This run uses the IHP SG13G2 PDK with a modified .lib file. The gates' delay, capacitance and power values were changed, so the results differ from those of the original IHP SG13G2. The other PDK files (.lef, .gds, wire RC) are unchanged.

**config.mk**
```make
export PLATFORM = ihp-sg13g2
export DESIGN_NAME = pc_sequencer
export DESIGN_NICKNAME = d
export VERILOG_FILES = /design/src/rtl/pc_seq_pkg.sv /design/src/rtl/pc_sequencer_jump_cond.sv /design/src/rtl/pc_sequencer.sv
export SDC_FILE = /design/constraint.sdc
export NUM_CORES = 1
export LEC_CHECK = 0
export BUFFER_PORTS_ARGS = -buffer_cell sg13g2_buf_2
export CELL_PAD_IN_SITES_DETAIL_PLACEMENT = 0
export CELL_PAD_IN_SITES_GLOBAL_PLACEMENT = 2
export CORE_ASPECT_RATIO = 1.5
export CORE_UTILIZATION = 22
export DETAILED_ROUTE_END_ITERATION = 12
export HOLD_SLACK_MARGIN = 0.02
export LIB_FILES = /design/modified/sg13g2_stdcell_typ_1p20V_25C.lib
export PLACE_DENSITY = 0.91
export REMOVE_ABC_BUFFERS = 1
export SLEW_MARGIN = 0
export SYNTH_ARGS = -nofsm -noshare
export SYNTH_HDL_FRONTEND = slang
export SYNTH_SLANG_ARGS = --single-unit
export TNS_END_PERCENT = 30
```
**constraint.sdc**
```tcl
create_clock -name clk -period 0.9 [get_ports clk]
set_input_delay 0.135 -clock clk [delete_from_list [all_inputs] [get_ports clk]]
set_output_delay 0.135 -clock clk [all_outputs]
set_load 0.005 [all_outputs]
```
**src/rtl/pc_seq_pkg.sv**
```systemverilog
// Shared definitions for the program-counter sequencer and its jump-condition decoder.
// State encodings double as the debug value driven on the sequencer's state port.
package pc_seq_pkg;

    localparam int DEFAULT_WIDTH = 16;

    typedef enum logic [1:0] {
        ST_IDLE  = 2'd0,
        ST_FETCH = 2'd1,
        ST_EXEC  = 2'd2,
        ST_HALT  = 2'd3
    } seq_state_t;

    // Instruction bit positions: C-instruction flag and the three jump bits.
    localparam int C_BIT = 15;
    localparam int J2    = 2;
    localparam int J1    = 1;
    localparam int J0    = 0;

endpackage

```
**src/rtl/pc_sequencer_jump_cond.sv**
```systemverilog
// Jump condition decoder: combines the three jump bits with the ALU zero/negative flags.
// Purely combinational so the CPU decode logic can share it.
module jump_cond
    import pc_seq_pkg::*;
(
    input  logic [2:0] j,
    input  logic       zr,
    input  logic       ng,
    output logic       cond
);

    logic pos;

    assign pos  = ~zr & ~ng;
    assign cond = (j[J2] & ng) | (j[J1] & zr) | (j[J0] & pos);

endmodule

```
**src/rtl/pc_sequencer.sv**
```systemverilog
// Fetch/execute sequencer driving the PC load/inc/reset controls and the instruction fetch handshake.
// Optional self-jump halt detection is enabled by defining PC_SEQ_HALT_DETECT_EN.
module pc_sequencer
    import pc_seq_pkg::*;
#(
    parameter int WIDTH = DEFAULT_WIDTH
) (
    input  logic             clk,
    input  logic             reset,
    input  logic             run,
    input  logic [WIDTH-1:0] instr,
    input  logic             imem_ack,
    input  logic [WIDTH-1:0] pc_out,
    input  logic [WIDTH-1:0] a_reg,
    input  logic             zr,
    input  logic             ng,
    output logic             imem_req,
    output logic [WIDTH-1:0] ir,
    output logic             exec_en,
    output logic [WIDTH-1:0] pc_in,
    output logic             pc_load,
    output logic             pc_inc,
    output logic             pc_reset,
    output logic             halted,
    output logic [1:0]       state
);

    seq_state_t       state_reg;
    logic [WIDTH-1:0] ir_reg;
    logic             cond;
    logic             take;
    logic             self_jump;

    jump_cond u_jump_cond (
        .j    (ir_reg[J2:J0]),
        .zr   (zr),
        .ng   (ng),
        .cond (cond)
    );

    // A-instructions (C bit clear) never jump regardless of their low bits.
    assign take = ir_reg[C_BIT] & cond;

`ifdef PC_SEQ_HALT_DETECT_EN
    assign self_jump = take & (a_reg == pc_out);
    assign halted    = (state_reg == ST_HALT);
`else
    logic unused_pc_out;

    assign self_jump     = 1'b0;
    assign halted        = 1'b0;
    assign unused_pc_out = ^pc_out;
`endif

    // Reset is asynchronous so an in-flight fetch is abandoned without waiting for an edge.
    always_ff @(posedge clk or posedge reset) begin
        if (reset) begin
            state_reg <= ST_IDLE;
            ir_reg    <= '0;
        end else begin
            case (state_reg)
                ST_IDLE: begin
                    if (run) begin
                        state_reg <= ST_FETCH;
                    end
                end
                ST_FETCH: begin
                    if (imem_ack) begin
                        ir_reg    <= instr;
                        state_reg <= ST_EXEC;
                    end
                end
                ST_EXEC: begin
                    state_reg <= self_jump ? ST_HALT : ST_FETCH;
                end
                ST_HALT: begin
                    if (!run) begin
                        state_reg <= ST_IDLE;
                    end
                end
                default: begin
                    state_reg <= ST_IDLE;
                end
            endcase
        end
    end

    // Controls decode straight from state so the PC sees them in the same cycle.
    always_comb begin
        imem_req = 1'b0;
        exec_en  = 1'b0;
        pc_load  = 1'b0;
        pc_inc   = 1'b0;
        pc_reset = 1'b0;
        case (state_reg)
            ST_IDLE: begin
                pc_reset = 1'b1;
            end
            ST_FETCH: begin
                imem_req = 1'b1;
            end
            ST_EXEC: begin
                exec_en = 1'b1;
                pc_load = take & ~self_jump;
                pc_inc  = ~take;
            end
            default: begin
            end
        endcase
    end

    assign ir    = ir_reg;
    assign pc_in = a_reg;
    assign state = state_reg;

endmodule

```
**ihp-sg13g2_excerpts/config.mk**
```make
# Some lines of ihp-sg13g2/config.mk
# The design's config.mk overrides what is set with ?=.
export DONT_USE_CELLS += \
sg13g2_lgcp_1 \
sg13g2_sighold \
sg13g2_slgcp_1 \
sg13g2_dfrbp_2
export IO_PLACER_V ?= Metal2
export IO_PLACER_H ?= Metal3
export MIN_ROUTING_LAYER    ?= Metal2
export MAX_ROUTING_LAYER    ?= Metal5
```
**ihp-sg13g2_excerpts/tech.lef**
```lef
# Some lines of ihp-sg13g2/lef/sg13g2_tech.lef
LAYER Metal1
  TYPE ROUTING ;
  DIRECTION HORIZONTAL ;
  PITCH 0.42 ;
  WIDTH 0.16 ;
END Metal1
LAYER Metal2
  TYPE ROUTING ;
  DIRECTION VERTICAL ;
  PITCH 0.48 ;
  WIDTH 0.20 ;
END Metal2
LAYER Metal3
  TYPE ROUTING ;
  DIRECTION HORIZONTAL ;
  PITCH 0.42 ;
  WIDTH 0.20 ;
END Metal3
LAYER Metal4
  TYPE ROUTING ;
  DIRECTION VERTICAL ;
  PITCH 0.48 ;
  WIDTH 0.20 ;
END Metal4
LAYER Metal5
  TYPE ROUTING ;
  DIRECTION HORIZONTAL ;
  PITCH 0.42 ;
  WIDTH 0.20 ;
END Metal5
# Some lines of ihp-sg13g2/lef/sg13g2_stdcell.lef
SITE CoreSite
  CLASS CORE ;
  SIZE 0.48 BY 3.78 ;
END CoreSite
```
**ihp-sg13g2_excerpts/setRC.tcl**
```tcl
# Some lines of ihp-sg13g2/setRC.tcl
# kohm/um and pF/um, for estimates until the routed wires are extracted.
set_layer_rc -layer Metal2 -resistance 2.53519E-03 -capacitance 1.69121E-04
set_layer_rc -layer Metal3 -resistance 1.54329E-03 -capacitance 1.82832E-04
set_layer_rc -layer Metal4 -resistance 6.31424E-04 -capacitance 1.66454E-04
set_layer_rc -layer Metal5 -resistance 6.84051E-04 -capacitance 8.57431E-05
set_wire_rc -signal -resistance 2.07259E-03 -capacitance 1.73072E-04
set_wire_rc -clock -resistance 2.48603E-03 -capacitance 1.44812E-04
```
**ihp-sg13g2_excerpts/modified/cells.lib**
```liberty
/* modified .lib: these are not the original PDK's values */
/* An excerpt, not the whole library; the values are the modified ones that the flow read. It holds,
   for a selection of cell families, the type with the most instances after synthesis. Some cells of
   the worst setup path after synthesis are included. Delay tables are given for some arcs of that
   path, cut to the rows and columns near its slews and loads. Where several tables fit an arc's
   edges, the slowest sets its delay; tables that set no delay on this path are left out. Further
   tables are examples, with their first few index points only. Other cells, attributes and tables
   are omitted. */
/* /design/modified/sg13g2_stdcell_typ_1p20V_25C.lib (modified) */
library (sg13g2_stdcell_typ_1p20V_25C) {
  delay_model : table_lookup;
  capacitive_load_unit (1,pf);
  leakage_power_unit : "1pW";
  time_unit : "1ns";
  voltage_unit : "1V";
  nom_voltage : 1.2;
  power_lut_template (POWER_7x7ds1) {
    variable_1 : input_transition_time;
    variable_2 : total_output_net_capacitance;
  }
  lu_table_template (TIMING_DELAY_7x7ds1) {
    variable_1 : input_net_transition;
    variable_2 : total_output_net_capacitance;
  }
  power_lut_template (passive_POWER_7x1ds1) {
    variable_1 : input_transition_time;
  }
  cell (sg13g2_a21oi_1) {
    area : 9.072;
    cell_leakage_power : 64.1071;
    pin (Y) {
      direction : "output";
      function : "!((A1*A2)+B1)";
      timing () {
        related_pin : "A1";
        timing_sense : negative_unate;
        timing_type : combinational;
        cell_rise (TIMING_DELAY_7x7ds1) {
          index_1 ("0.0186, 0.0966, 0.174");
          index_2 ("0.001, 0.0234");
          values ( \
            "0.027677, 0.105435", \
            "0.0428622, 0.124586", \
            "0.0511746, 0.140687" \
          );
        }
      }
    }
    pin (A1) {
      direction : "input";
      capacitance : 0.00259197;
    }
    pin (A2) {
      direction : "input";
      capacitance : 0.00262256;
    }
    pin (B1) {
      direction : "input";
      capacitance : 0.00247533;
    }
  }
  cell (sg13g2_and3_1) {
    area : 12.7008;
    cell_leakage_power : 79.1975;
    pin (X) {
      direction : "output";
      function : "(A*B*C)";
      timing () {
        related_pin : "A";
        timing_sense : positive_unate;
        timing_type : combinational;
        cell_rise (TIMING_DELAY_7x7ds1) {
          index_1 ("0.0186, 0.0966");
          index_2 ("0.001, 0.0234");
          values ( \
            "0.0692233, 0.127441", \
            "0.093709, 0.15232" \
          );
        }
      }
    }
    pin (A) {
      direction : "input";
      capacitance : 0.00215536;
    }
    pin (B) {
      direction : "input";
      capacitance : 0.00213725;
    }
    pin (C) {
      direction : "input";
      capacitance : 0.00214411;
    }
  }
  cell (sg13g2_buf_1) {
    area : 7.2576;
    cell_leakage_power : 107.007;
    pin (X) {
      direction : "output";
      function : "A";
      internal_power () {
        related_pin : "A";
        rise_power (POWER_7x7ds1) {
          index_1 ("0.0186, 0.0966, 0.174");
          index_2 ("0.001, 0.0234, 0.039");
          values ( \
            "0.00428582, 0.00459332, 0.00458542", \
            "0.00408229, 0.00433433, 0.00439193", \
            "0.00411078, 0.00429568, 0.00430214" \
          );
        }
      }
    }
    pin (A) {
      direction : "input";
      capacitance : 0.00217285;
    }
  }
  cell (sg13g2_buf_8) {
    area : 23.5872;
    pin (X) {
      direction : "output";
      function : "A";
      timing () {
        related_pin : "A";
        timing_sense : positive_unate;
        timing_type : combinational;
        cell_fall (TIMING_DELAY_7x7ds1) {
          index_1 ("0.0186, 0.0966");
          index_2 ("0.001, 0.1872, 0.312");
          values ( \
            "0.0416069, 0.0848654, 0.108439", \
            "0.0661307, 0.110188, 0.133801" \
          );
        }
      }
    }
    pin (A) {
      direction : "input";
      capacitance : 0.00822315;
    }
  }
  cell (sg13g2_dfrbpq_1) {
    area : 48.9888;
    cell_leakage_power : 270.573;
    pin (Q) {
      direction : "output";
      function : "IQ";
      timing () {
        related_pin : "CLK";
        timing_sense : non_unate;
        timing_type : rising_edge;
        cell_rise (TIMING_DELAY_7x7ds1) {
          index_1 ("0.0186, 0.0966, 0.174");
          index_2 ("0.001, 0.0234, 0.039");
          values ( \
            "0.109418, 0.155089, 0.18541", \
            "0.135718, 0.181791, 0.212194", \
            "0.153686, 0.199675, 0.23007" \
          );
        }
      }
    }
    pin (CLK) {
      direction : "input";
      capacitance : 0.00307434;
      internal_power () {
        rise_power (passive_POWER_7x1ds1) {
          index_1 ("0.0186, 0.0966");
          values ( \
            "0.00618621, 0.00596988" \
          );
        }
      }
    }
    pin (D) {
      direction : "input";
      capacitance : 0.00157578;
    }
    pin (RESET_B) {
      direction : "input";
      capacitance : 0.00564619;
    }
    ff (IQ,IQN) {
      clear : "RESET_B'";
      clocked_on : "CLK";
      next_state : "D";
    }
  }
  cell (sg13g2_inv_1) {
    area : 5.4432;
    cell_leakage_power : 35.9118;
    pin (Y) {
      direction : "output";
      function : "!(A)";
      timing () {
        related_pin : "A";
        timing_sense : negative_unate;
        timing_type : combinational;
        cell_rise (TIMING_DELAY_7x7ds1) {
          index_1 ("0.0186, 0.0966");
          index_2 ("0.001, 0.0234, 0.039");
          values ( \
            "0.0195365, 0.0806521, 0.12173", \
            "0.0378417, 0.12101, 0.163725" \
          );
        }
      }
    }
    pin (A) {
      direction : "input";
      capacitance : 0.00215059;
    }
  }
  cell (sg13g2_mux2_1) {
    area : 18.144;
    cell_leakage_power : 253.729;
    pin (X) {
      direction : "output";
      function : "(!S*A0)+(S*A1)";
      timing () {
        related_pin : "S";
        timing_sense : negative_unate;
        timing_type : combinational;
        when : "(A0 * !A1)";
        cell_rise (TIMING_DELAY_7x7ds1) {
          index_1 ("0.0186, 0.0966");
          index_2 ("0.001, 0.0234, 0.039");
          values ( \
            "0.0774265, 0.123819, 0.153086", \
            "0.0997382, 0.1462, 0.175477" \
          );
        }
      }
      internal_power () {
        related_pin : "S";
        rise_power (POWER_7x7ds1) {
          index_1 ("0.0186, 0.0966, 0.174");
          index_2 ("0.001, 0.0234, 0.039");
          values ( \
            "0.00862293, 0.0089845, 0.00901063", \
            "0.00853616, 0.00887939, 0.00893487", \
            "0.00850652, 0.00878249, 0.00884101" \
          );
        }
      }
    }
    pin (A0) {
      direction : "input";
      capacitance : 0.00228005;
    }
    pin (A1) {
      direction : "input";
      capacitance : 0.00236538;
    }
    pin (S) {
      direction : "input";
      capacitance : 0.00414125;
    }
  }
  cell (sg13g2_nand2_1) {
    area : 7.2576;
    cell_leakage_power : 39.8103;
    pin (Y) {
      direction : "output";
      function : "!(A*B)";
    }
    pin (A) {
      direction : "input";
      capacitance : 0.0023376;
    }
    pin (B) {
      direction : "input";
      capacitance : 0.00241228;
    }
  }
  cell (sg13g2_nand2_2) {
    area : 10.8864;
    pin (Y) {
      direction : "output";
      function : "!(A*B)";
      timing () {
        related_pin : "B";
        timing_sense : negative_unate;
        timing_type : combinational;
        cell_fall (TIMING_DELAY_7x7ds1) {
          index_1 ("0.0186, 0.0966");
          index_2 ("0.001, 0.0468");
          values ( \
            "0.0291796, 0.115871", \
            "0.0498993, 0.148033" \
          );
        }
      }
    }
    pin (A) {
      direction : "input";
      capacitance : 0.00452921;
    }
    pin (B) {
      direction : "input";
      capacitance : 0.00462764;
    }
  }
  cell (sg13g2_nor2b_2) {
    area : 12.7008;
    cell_leakage_power : 144.56;
    pin (Y) {
      direction : "output";
      function : "!(A+!B_N)";
      timing () {
        related_pin : "B_N";
        timing_sense : positive_unate;
        timing_type : combinational;
        cell_rise (TIMING_DELAY_7x7ds1) {
          index_1 ("0.0186, 0.0966");
          index_2 ("0.001, 0.0468");
          values ( \
            "0.0565613, 0.154067", \
            "0.0839405, 0.181531" \
          );
        }
      }
    }
    pin (A) {
      direction : "input";
      capacitance : 0.00538807;
    }
    pin (B_N) {
      direction : "input";
      capacitance : 0.00254645;
    }
  }
  cell (sg13g2_o21ai_1) {
    area : 9.072;
    cell_leakage_power : 65.8528;
    pin (Y) {
      direction : "output";
      function : "!((A1+A2)*B1)";
      timing () {
        related_pin : "A1";
        timing_sense : negative_unate;
        timing_type : combinational;
        cell_rise (TIMING_DELAY_7x7ds1) {
          index_1 ("0.0186, 0.0966, 0.174");
          index_2 ("0.001, 0.0234, 0.039");
          values ( \
            "0.0340892, 0.11405, 0.168802", \
            "0.0486276, 0.130576, 0.185473", \
            "0.0580808, 0.14472, 0.199817" \
          );
        }
      }
    }
    pin (A1) {
      direction : "input";
      capacitance : 0.00256238;
    }
    pin (A2) {
      direction : "input";
      capacitance : 0.00253886;
    }
    pin (B1) {
      direction : "input";
      capacitance : 0.00243932;
    }
  }
  cell (sg13g2_tielo) {
    area : 7.2576;
    cell_leakage_power : 37.0227;
    pin (L_LO) {
      direction : "output";
      function : "0";
    }
  }
}
```
The following results are with the modified .lib, not the original.
Cells and area after synthesis, for the excerpt's cell types --
Cells by type:
- dfrbpq_1 | count 18, area of all instances 881.8 sq um
- buf_1 | count 17, area of all instances 123.4 sq um
- mux2_1 | count 10, area of all instances 181.4 sq um
- o21ai_1 | count 4, area of all instances 36.3 sq um
- nand2_1 | count 3, area of all instances 21.8 sq um
- inv_1 | count 3, area of all instances 16.3 sq um
- a21oi_1 | count 2, area of all instances 18.1 sq um
- buf_8 | count 1, area of all instances 23.6 sq um
- and3_1 | count 1, area of all instances 12.7 sq um
- nor2b_2 | count 1, area of all instances 12.7 sq um
- nand2_2 | count 1, area of all instances 10.9 sq um
- tielo | count 1, area of all instances 7.3 sq um
- types not in the excerpt (4) | count 10, area of all instances 156.0 sq um
- all cells | count 72, area of all instances 1502.3 sq um

Cell delays on the worst setup path before layout --
OpenSTA, ideal clock, no wires.
Launch: path kind reg-to-reg, clock arrival at the launching flip-flop 0.0000 ns
Arcs:
- dfrbpq_1 | arc CLK -> Q, transitions rise -> rise, slew at the input 0.0000 ns, load capacitance 0.0177 pF, arc delay 0.1371 ns, arrival at the output 0.1371 ns
- nor2b_2 | arc B_N -> Y, transitions rise -> rise, slew at the input 0.0568 ns, load capacitance 0.0098 pF, arc delay 0.0888 ns, arrival at the output 0.2258 ns
- nand2_2 | arc B -> Y, transitions rise -> fall, slew at the input 0.0465 ns, load capacitance 0.0327 pF, arc delay 0.0994 ns, arrival at the output 0.3252 ns
- buf_8 | arc A -> X, transitions fall -> fall, slew at the input 0.0934 ns, load capacitance 0.0410 pF, arc delay 0.0746 ns, arrival at the output 0.3998 ns
- mux2_1 | arc S -> X, transitions fall -> rise, slew at the input 0.0218 ns, load capacitance 0.0016 pF, arc delay 0.0795 ns, arrival at the output 0.4793 ns
At the end point: data arrival time 0.4793 ns, data required time 0.8194 ns, slack 0.3401 ns

The following results are with the modified .lib, not the original.
==> qor.csv <==
stage,metric,value,unit
place,finalWeightedCongestion,0.527,
cells_and_area,seqCellArea,882,um2
sta,grt_setup_unrepaired,false,
cells_and_area,fillers,453,
yosys,synth_top_area_cell,dfrbpq_1,
critical_path,crit_family,buffers and inverters,
place,port_buffers,44,
routing,drtIter0Drc,17,
routing,ant_nets,0,
sta,setup_viol,0,
sta,min_period,697,ps
min_path,worstHoldStart,run,
critical_path,cp_slowest_cell,dfrbpq_1,
clock_tree,clock_path_buffers,2,
floorplanning,core,6600,um2
clock_tree,root_buffer,buf_4,
floorplanning,taps,0,
yosys,syn-cell-area,1500,um2
floorplanning,die_area,14000,um2
cells_and_area,final_area,1890,um2
clock_tree,cts_sinks,18,
clock_tree,cts_hold_buf,0,
floorplanning,pin_count,94,
yosys,yosysWarningCount,1,
routing,vias,566,
critical_path,worstReg2RegStart,state[0],
run,maxCapViolations,0,
yosys,synth.distinct_cells,16,
critical_path,ff2ff_setup_slack,300,ps
clock_tree,clkLatencyLatePin,120,ps
routing,post_drt_wl_per_cell,32.7,um
critical_path,cp.arrival,560,ps
floorplanning,rows,26,
cells_and_area,area_growth,25.7,%
clock_tree,cts-htree-levels,2,
clock_tree,cts_buffers,5,
sta,tns,0,ps
critical_path,start_kind,flip-flop,
clock_tree,cts_resized,0,
pwr,p_leak,199,nW
yosys,synth.top_cells.by_area,"dfrbpq_1 59%, mux2_1 12%, buf_1 8.2%",
yosys,synth_cells,72,
yosys,synth_seq_area_share,58.7,%
critical_path,crit_type,reg2out,
cells_and_area,layout-drive-gt1-share,56.0,%
min_path,holdPathEnd,state[1],
sta,whs,142,ps
sta,worstMarginPinSlew,191,ps
clock_tree,tritoncts,done,
cells_and_area,fin_nets,163,
min_path,hold_depth,3,
cells_and_area,largest_reg_flops,16,
global_route,antenna_found_initial,0,
critical_path,path_common_cell,inv_1,
critical_path,critPathBufInv,3,
critical_path,r2r_cells,4,
global_route,grt_max_degree,9,
min_path,hold_class,in2reg,
clock_tree,cts.reportedPaths.clkPinSlew,30,ps
cells_and_area,diodes,0,
sta,hold_violations,0,
pwr,vdd_drop_max,11300,uV
yosys,synth_top_cell_area_share,58.7,%
sta,drv_fanout,0,
global_route,grt_pass1_wl,4940,um
pwr,p_per_area,1220,nW/um2
run_status,outcome,"finished, final reports clean",
sta,slew_viol_final,0,
global_route,grt_overflow,0,
critical_path,path_cells,inv_1 > nand2_1 > inv_1 > and3_1 > buf_2,
floorplanning,initial_utilization,22.7,%
global_route,grt_pass1_vias,659,
clock_tree,postCtsSetupRepairBufs,0,
sta,max_freq,1.43,GHz
floorplanning,die_width,102,um
sta,post-route-period-util,77.5,%
critical_path,critPathCaptureType,output pin,
critical_path,reg2reg_to,ir[13],
place,dp.final_hpwl,2990,um
critical_path,cpPeakStageDelay,150,ps
critical_path,required,760,ps
routing,via_per_inst,5.19,
cells_and_area,multi_input_area,450,um2
global_route,track_usage,3.65,%
routing,wirelength,3560,um
yosys,postSynthAreaPerCell,20.9,um2
routing,first_pass_iters,4,
routing,drc,0,
sta,fin_worst_skew,2.09,ps
place,dpl_cell_area,1790,um2
sta,slew_headroom,92.4,%
yosys,ys_seq_elements,18,
critical_path,crit_fanout,6,
floorplanning,die_y,136,um
metal layers:
layer	up-vias	wire [um]	global-route usage, %
Metal5	-	0	0
Metal4	0	31	0
Metal3	2	1710	6.57
Metal2	254	1830	8.27
Metal1	310	-	-
synthesized netlist by cell type:
cell type,number
mux2_1,10
and3_1,1
o21ai_1,4
nor2_1,1
a21oi_1,2
nand2_1,3
a22oi_1,1
inv_1,3
dfrbpq_1,18
buf_1,17
nand2_2,1
mux2_2,6
nor2b_2,1
tielo,1
buf_8,1
nand2b_1,2
how the worst max path moves through the flow:
| stage | startpoint | end | slack [ps] | cells after the start |
|---|---|---|---|---|
| global placement | state[0] | ir[14] | 300 | 4 |
| finish | state[0] | pc_load | 200 | 5 |
| CTS | state[0] | pc_load | 190 | 5 |
| global route | state[0] | pc_load | 120 | 5 |
| detailed placement | state[0] | ir[14] | 280 | 4 |
| floorplan | state[0] | ir[0] | 300 | 3 |
cell usage in the layout (no fill, tap or decap), types with 3 or more instances in the layout:
cell type  Yosys  layout
buf_2          0      46
buf_4          0       7
dfrbpq_1      18      18
inv_1          3       3
mux2_1        10      10
mux2_2         6       6
nand2_1        3       3
o21ai_1        4       4
layout make-up:
cell class / count / area share [%]
clock buffers: 7 / 5.38
repair buffers: 48 / 22.9
inverters: 3 / 0.865
flip-flops and latches: 18 / 46.7
multi-input cells: 32 / 23.8
tie cells: 1 / 0.384
worst register-to-register path, stage by stage (launching register included):
cell	delay (ps)
dfrbpq_1	150
nor2b_2	90
nand2_2	60
buf_1	110
mux2_2	110
per-stage QoR:
step / util, % / total power [mW] / worst slack, ps / cells
floorplan: - / 1.47 / 304 / 54
global placement: 27.1 / 1.90 / 298 / 102
detailed placement: 27.1 / 1.93 / 285 / 102
CTS: 28.6 / 2.37 / 192 / 109
global route: 28.6 / 2.50 / 124 / 109
finish: 28.6 / 2.30 / 203 / 109
report_power, final:
part	internal, mW	switching [mW]
sequential	0.915	0.154
clock	0.213	0.200
combinational	0.506	0.314
total	1.63	0.668
cell families after synthesis:
logic type	after synthesis	synth area share [%]
mux	16	20.0
compound gates	7	4.35
other cells	1	0.483
flops	18	58.7
simple gates	9	5.56
buf+inv	21	10.9
Power figures use the tool's default switching activity.
